**src/rtl/debounce_pkg.sv**
```systemverilog
// Shared types and constants for the pushbutton debouncer.
//   state_e          : debounce FSM encoding (LOW, WAIT_HIGH, HIGH, WAIT_LOW)
//   MinStableCycles  : smallest legal STABLE_CYCLES value
package debounce_pkg;

  localparam int unsigned MinStableCycles = 2;

  typedef enum logic [1:0] {
    LOW       = 2'd0,
    WAIT_HIGH = 2'd1,
    HIGH      = 2'd2,
    WAIT_LOW  = 2'd3
  } state_e;

endpackage

```
**src/rtl/sync2.sv**
```systemverilog
// Two-flop synchronizer for a single asynchronous level.
// Ports:
//   clk : clock
//   rst : synchronous active-high reset, clears both flops
//   d   : asynchronous input
//   q   : synchronized output (second flop)
module sync2 (
  input  logic clk,
  input  logic rst,
  input  logic d,
  output logic q
);

  logic meta_q;
  logic sync_q;

  always_ff @(posedge clk) begin
    if (rst) begin
      meta_q <= 1'b0;
      sync_q <= 1'b0;
    end else begin
      meta_q <= d;
      sync_q <= meta_q;
    end
  end

  assign q = sync_q;

endmodule

```
**src/rtl/button_debounce.sv**
```systemverilog
// Pushbutton/switch debouncer. The output level only changes after the sampled
// input has held the new value for STABLE_CYCLES consecutive clock edges; any
// bounce during that window restarts the timing from scratch.
// Optional feature: define DEBOUNCE_SYNC_EN to place a two-flop synchronizer
// (sync2) in front of the FSM, adding two edges of latency.
// Ports:
//   clk      : system clock
//   rst      : synchronous active-high reset
//   in       : raw bouncing input level
//   level    : registered debounced level
//   settling : registered, high while a candidate transition is being timed
module button_debounce
  import debounce_pkg::*;
#(
  parameter int unsigned STABLE_CYCLES = 250000
) (
  input  logic clk,
  input  logic rst,
  input  logic in,
  output logic level,
  output logic settling
);

  localparam int unsigned CntW = $clog2(STABLE_CYCLES);
  localparam logic [CntW-1:0] CntLast = CntW'(STABLE_CYCLES - 1);

  if (STABLE_CYCLES < MinStableCycles) begin : g_bad_param
    $error("button_debounce: STABLE_CYCLES must be at least 2");
  end

  logic sample;

`ifdef DEBOUNCE_SYNC_EN
  sync2 u_sync2 (
    .clk (clk),
    .rst (rst),
    .d   (in),
    .q   (sample)
  );
`else
  assign sample = in;
`endif

  state_e          state_q, state_d;
  logic [CntW-1:0] cnt_q, cnt_d;
  logic            level_q, level_d;
  logic            settling_q, settling_d;

  always_ff @(posedge clk) begin
    if (rst) begin
      state_q    <= LOW;
      cnt_q      <= '0;
      level_q    <= 1'b0;
      settling_q <= 1'b0;
    end else begin
      state_q    <= state_d;
      cnt_q      <= cnt_d;
      level_q    <= level_d;
      settling_q <= settling_d;
    end
  end

  always_comb begin
    state_d = state_q;
    cnt_d   = cnt_q;
    level_d = level_q;

    unique case (state_q)
      LOW: begin
        if (sample) begin
          state_d = WAIT_HIGH;
          cnt_d   = CntW'(1);
        end
      end
      WAIT_HIGH: begin
        if (!sample) begin
          // A bounce discards all accumulated time.
          state_d = LOW;
          cnt_d   = '0;
        end else if (cnt_q == CntLast) begin
          state_d = HIGH;
          level_d = 1'b1;
          cnt_d   = '0;
        end else begin
          cnt_d = cnt_q + CntW'(1);
        end
      end
      HIGH: begin
        if (!sample) begin
          state_d = WAIT_LOW;
          cnt_d   = CntW'(1);
        end
      end
      WAIT_LOW: begin
        if (sample) begin
          state_d = HIGH;
          cnt_d   = '0;
        end else if (cnt_q == CntLast) begin
          state_d = LOW;
          level_d = 1'b0;
          cnt_d   = '0;
        end else begin
          cnt_d = cnt_q + CntW'(1);
        end
      end
      default: begin
        state_d = LOW;
        cnt_d   = '0;
        level_d = 1'b0;
      end
    endcase

    // Registered copy of "next state is a timing state" so settling tracks state_q.
    settling_d = (state_d == WAIT_HIGH) || (state_d == WAIT_LOW);
  end

  assign level    = level_q;
  assign settling = settling_q;

endmodule

```
**config.mk**
```make
export PLATFORM = asap7
export DESIGN_NAME = button_debounce
export DESIGN_NICKNAME = d
export VERILOG_FILES = /design/src/rtl/debounce_pkg.sv /design/src/rtl/sync2.sv /design/src/rtl/button_debounce.sv
export SDC_FILE = /design/constraint.sdc
export NUM_CORES = 1
export LEC_CHECK = 0
export BUFFER_PORTS_ARGS = -buffer_cell BUFx2_ASAP7_75t_R
export CAP_MARGIN = 20
export CORE_MARGIN = 1.2
export CORE_UTILIZATION = 55
export CORNER = TC
export CTS_BUF_LIST = BUFx4_ASAP7_75t_R
export DETAILED_ROUTE_END_ITERATION = 6
export GPL_ROUTABILITY_DRIVEN = 0
export PLACE_DENSITY = 0.85
export SYNTH_ARGS = -nofsm -noshare
export SYNTH_HDL_FRONTEND = slang
export SYNTH_HIERARCHICAL = 1
export SYNTH_MINIMUM_KEEP_SIZE = 0
export SYNTH_SLANG_ARGS = --single-unit
```
**constraint.sdc**
```tcl
# times in ps, capacitances in fF
create_clock -name clk -period 300 [get_ports clk]
set_input_delay 30 -clock clk [delete_from_list [all_inputs] [get_ports clk]]
set_output_delay 30 -clock clk [all_outputs]
set_load 3 [all_outputs]
```
==> results_dict.tcl, run 1 <==
set metrics [dict create \
    fp-row-count 20 \
    cts_max_path_buffers 2 \
    timing.max_cap.violations 0 \
    global_route.overflow_total 0 \
    detailroute.via_count 1268 \
    critPathMaxFanout 7 \
    design.portCount 5 \
    setup.worst_path.start_class "register" \
    critPathMaxStageDelay_ps 65 \
    detail_route.drc_violations 0 \
    hold_path.class "in2reg" \
    cts_tree "built" \
    yosys-top-cells-count "DFFHQNx1 (21), INVx1 (15), OR3x1 (13)" \
    detailedRoute.firstPassIterationCount 3 \
    post-route-period-util_pct 93.2 \
    final_layout_size_suffix_gt1_share_pct 26.8 \
    drv_slew 0 \
    die-area_um2 66.1 \
    worst-endpoint-arrival_ps 328 \
    clock-sinks 21 \
    cts.clk_slew.worst_paths_ps 23 \
    post-synth-top-count-cell "DFFHQNx1" \
    diodes 0 \
    clock_tree.htree_level_count 1 \
    place.detailed.hpwl_um 244 \
    netlist_area_um2 18.1 \
    utilization_pct 65.7 \
    synthesis.instances 139 \
    syn_nets 142 \
    via_count_of_the_first_global_routing_pass 1234 \
    ys_seq_area_share_pct 33.9 \
    grt_max_degree 13 \
    start_util_pct 59.0 \
    vdd.ir_drop.worst_mv 6.07 \
    m3WireLength_um 168 \
    synthesis.yosys.warnings 32 \
    skew_ps 2.85 \
    critical_path_type "reg2reg" \
    number_of_unique_standard_cell_types_used_by_synthesis 29 \
    worstSkewPairLatency_ps 53 \
    totalNegativeSetupSlack_ps 0 \
    crit_path_cell_trace "OR3x1, OR5x1, OA31x2, OA21x2, OA211x2" \
    nets_finish 153 \
    setup-violations-final 0 \
    synth-async-reset-ratio_pct 0 \
    chipHeight_um 8.13 \
    worst_slew_margin_rel_pct 76.8 \
    ant_nets 0 \
    top_layer "M5" \
    synth.avg_cell_area_um2 0.130 \
    synth.ff_latch_count 21 \
    io_buffer_count 4 \
    viasPerCell 6.71 \
    synth-main-ff-cell "DFFHQNx1" \
    area_share_of_the_largest_cell_type_after_synthesis_pct 33.9 \
    synth_top_area_cell "DFFHQNx1" \
    cellLeakagePower_uw 0.0175 \
    initialDrtViolationCount 33 \
    global_route.usage.total_pct 6.26 \
    rsz_0062_raised_after_global_routing "false" \
    numCtsBuffers 3 \
    route.detailed.wl_per_inst_um 1.65 \
    synthTopCellsByArea "DFFHQNx1 (34%), OAI21x1 (7.7%), OR3x1 (6.3%), AOI21x1 (3.9%), INVx1 (3.6%)" \
    fp.dieW_um 8.13 \
    cp_max_delay_cell "DFFHQNx1" \
    first_pass_grt_wire_length_um 548 \
    setup.worst_path.end_class "register" \
    wl_m2_um 111 \
    syn_to_final_growth_pct 11.3 \
    worst-endpoint-required_ps 348 \
    power.density_cell_area_nw_per_um2 7250 \
    period_minus_slack_ps 280 \
    fillers 157 \
    worst-slew-pin-transition_ps 74.2 \
    report.final.hold_viol_count 0 \
    clock_tree.root_cell "BUFx4" \
    clock.fmax_mhz 3580 \
    postCtsSetupBuffers 0 \
    coreArea_um2 30.6 \
    run_status "completed" \
    m4_wirelength_um 27 \
    wl_um 312 \
]
==> metrics by stage <==
step                      worst slack (ps)  hold WS, ps  cell area, µm²  instances  total power, µW
final                                 20.3         2.25            20.1        189              146
after floorplan                       12.9         32.9            18.1        139             97.1
after CTS                             22.8         2.13            20.1        189              146
after global routing                  16.2         3.52            20.1        189              149
after global placement                28.2         54.8            19.6        184             99.4
after detailed placement              23.4         55.6            19.6        184             99.6
==> worst max-delay path, delay by kind of cell, from the launching register on <==
kind            cells  cell delay [ps]
compound gates      3              113
flops               1               65
simple gates        2               96
==> routing by layer <==
layer	vias to the layer above	global-route usage, %
M7	-	0
M4	7	2.21
M6	0	0
M1	521	-
M5	0	1.13
M2	687	13.3
M3	53	13.5
==> final cells by class <==
type                            count  area (µm²)  share of cell area, %
Sequential cell                    21        6.12                   30.5
Multi-Input combinational cell     97        10.8                   53.6
Clock buffer                        4       0.408                   2.03
Inverter                           15       0.656                   3.26
Timing Repair Buffer               12       0.977                   4.86
Tap cell                           40        1.17                   5.80
==> timing repair <==
action	in CTS	in global routing
endpoints found under the setup margin	0	0
resized for setup	0	0
endpoints found under the hold margin	3	0
hold buffers	1	0
==> power by group <==
group          switching [µW]  total [µW]  leakage (µW)  internal (µW)
logic                    7.97        12.6        0.0124           4.63
registers               0.811        83.8       0.00461           83.0
clock network            25.2        49.2      0.000477           24.0
==> cells in the final DEF (no fill, tap or decap) <==
master and n:
NAND2x1 7, NOR3x1 2, OR2x2 3, BUFx3 7
OR3x1 13, AND2x2 6, OA21x2 1, OA31x2 2
OR4x1 6, OR5x1 4, BUFx4 4, OA211x2 5
XOR2x2 2, OA22x2 1, BUFx2 5, XNOR2x2 2
DFFHQNx1 21, AND2x4 1, NOR2x1 2, AO221x1 1
OAI21x1 12, AOI211x1 2, INVx1 15, AO31x2 1
AO32x1 1, AND5x1 3, XNOR2x1 1, AOI21x1 6
AO21x1 6, AND3x1 7
==> path summary, 6_finish.rpt <==
kind	slack (ps)	start	end	cells after the start
worst min-delay path	2	in	level$_SDFFE_PP0P_	3
worst max-delay path	20	cnt_q[16]$_SDFFE_PP0P_	cnt_q[1]$_SDFFE_PP0P_	5
worst max register to register	20	cnt_q[16]$_SDFFE_PP0P_	cnt_q[1]$_SDFFE_PP0P_	5
worst min register to register	55	cnt_q[4]$_SDFFE_PP0P_	cnt_q[4]$_SDFFE_PP0P_	1
==> sequential cells by signal, summed over array words and instances (netlist names) <==
name	count
level	1
cnt_q	18
state_q	2
==> logic make-up after synthesis <==
group                  count (synthesis)  synth area share, %
AO/OA/AOI/OAI                         38                 26.2
XOR/XNOR                               5                 4.52
buffers and inverters                 21                 6.46
flip-flops                            21                 33.9
AND/OR/NAND/NOR                       54                 28.9
(Power assumes the default switching activity.)
==> inputs of run 2 (changes only) <==
clock period = 280 ps   (was 300 ps; I/O delays follow)
==> run 2 against run 1 <==
Register-to-register slack lost 12 ps. Die area did not move. Final area increased by 6.0%. Cell count up 7.4%. Combinational power increased by 17%. Largest power group unchanged.
==> results_dict.tcl, run 2 (synthesis gave the netlist of run 1 again) <==
set metrics [dict create \
    postCtsSetupBuffers 0 \
    clock_tree.root_cell "BUFx4" \
    final.setup.worst_slack_ps 8.03 \
    cts_tree "built" \
    skew_ps 2.75 \
    timing.max_cap.violations 0 \
    initialDrtViolationCount 19 \
    syn_to_final_growth_pct 18.0 \
    p_seq_share_pct 56.9 \
    run_status "completed" \
    internal-power_uw 120 \
    hold_path.class "in2reg" \
    route.detailed.wl_per_inst_um 1.64 \
    detailedRoute.firstPassIterationCount 2 \
    first_pass_grt_wire_length_um 571 \
    drv_slew 0 \
    io_buffer_count 4 \
    placement.setup.worst_slack_ps 14.0 \
    wl_um 332 \
    cts_max_path_buffers 2 \
    highest_count_cells_in_the_layout_ignoring_fill_and_taps "DFFHQNx1 (21), BUFx3 (20), INVx1 (15)" \
    rsz_0062_raised_after_global_routing "false" \
    clock-sinks 21 \
    global_route.usage.total_pct 6.55 \
    setup.worst_path.start_class "register" \
    setup-violations-final 0 \
    diodes 0 \
    worstSkewPairLatency_ps 53 \
    chipHeight_um 8.13 \
    period_minus_slack_ps 272 \
    cts_repair_resize_count 0 \
    ant_nets 0 \
    critPathMaxFanout 7 \
    fillers 166 \
    clock_tree.htree_level_count 1 \
    fp.dieW_um 8.13 \
    detailroute.via_count 1357 \
    combinationalPowerShare_pct 9.4 \
    setup.worst_path.end_class "register" \
    global_route.overflow_total 0 \
    place.detailed.hpwl_um 256 \
    clock_power_share_pct 33.7 \
    vdd.ir_drop.worst_mv 5.25 \
    final_layout_size_suffix_gt1_share_pct 33.1 \
    detail_route.drc_violations 0 \
    nets_finish 167 \
    worst-endpoint-arrival_ps 321 \
    worst-slew-pin-transition_ps 75.2 \
    die-area_um2 66.1 \
    worst-endpoint-required_ps 329 \
    critical_path_type "reg2reg" \
    design.portCount 5 \
    coreArea_um2 30.6 \
    viasPerCell 6.68 \
    start_util_pct 59.0 \
    numCtsBuffers 3 \
    worst_slew_margin_rel_pct 76.5 \
    fp-row-count 20 \
    cts.clk_slew.worst_paths_ps 23 \
    final_common_cell "DFFHQNx1" \
    largest_reg_flops 18 \
    timing.hold.ws_ps 12.6 \
    total_switching_power_uw 36.5 \
    clock.fmax_mhz 3680 \
    report.final.hold_viol_count 0 \
    cellLeakagePower_uw 0.0201 \
    post-route-period-util_pct 97.1 \
    via_count_of_the_first_global_routing_pass 1337 \
    grt_max_degree 12 \
    power.density_cell_area_nw_per_um2 7360 \
    top_register "cnt_q" \
    switching_part_of_the_total_pct 23.3 \
]
[run 2: cell count changes in the layout (fill, tap and decap cells not counted)]
cell,before,now
BUFx3,7,20
BUFx2,5,6
[run 2: worst paths after layout]
kind / startpoint / to / slack (ps) / depth (start not counted)
worst max-delay path: state_q[1]$_SDFF_PP0_ / cnt_q[1]$_SDFFE_PP0P_ / 8 / 5
worst max register to register: state_q[1]$_SDFF_PP0_ / cnt_q[1]$_SDFFE_PP0P_ / 8 / 5
worst min register to register: cnt_q[4]$_SDFFE_PP0P_ / cnt_q[4]$_SDFFE_PP0P_ / 66 / 2
worst min-delay path: in / state_q[1]$_SDFF_PP0_ / 13 / 2
[run 2: per-stage QoR]
step | cells | area (µm²) | power, µW | setup TNS, ps | util [%]
6_report | 203 | 21.3 | 157 | 0 | 69.6
5_1_grt | 203 | 21.3 | 161 | 0 | 69.6
4_1_cts | 203 | 21.3 | 158 | 0 | 69.6
3_5_place_dp | 197 | 20.8 | 108 | 0 | 67.8
3_3_place_gp | 197 | 20.8 | 107 | 0 | 67.8
2_1_floorplan | 139 | 18.1 | 104 | -13.8 | -
[run 2: per-layer routing]
| metal | global-route usage, % | vias up | routed length [µm] |
|---|---|---|---|
| M7 | 0 | - | 0 |
| M2 | 13.9 | 735 | 123 |
| M3 | 13.6 | 65 | 174 |
| M1 | - | 549 | - |
| M5 | 2.52 | 0 | 9 |
| M6 | 0 | 0 | 0 |
| M4 | 1.60 | 8 | 25 |
[run 2: layout make-up]
cell class	instances	area [µm²]	share of cell area [%]
Inverter	15	0.656	3.08
Timing Repair Buffer	26	2.19	10.3
Sequential cell	21	6.12	28.7
Multi-Input combinational cell	97	10.8	50.5
Tap cell	40	1.17	5.47
Clock buffer	4	0.408	1.92
[run 2: critical path, stage by stage (launching register included)]
cell and delay, ps:
DFFHQNx1 75, XNOR2x2 53, AND2x2 27, OA31x2 38
OA21x2 35, OA211x2 37
[run 2: power groups by stage]
stage / Combinational, µW / Clock [µW] / Sequential, µW
after detailed placement: 14.5 / 0 / 93.1
after floorplan: 10.2 / 0 / 93.9
after global routing: 15.4 / 56.5 / 89.4
after CTS: 14.8 / 53.6 / 89.4
final: 14.8 / 52.9 / 89.4
after global placement: 14.2 / 0 / 93.1
[run 2: what timing repair did]
item,in CTS,in global routing
endpoints found under the setup margin,0,0
hold endpoints to repair,5,0
hold buffers,2,0
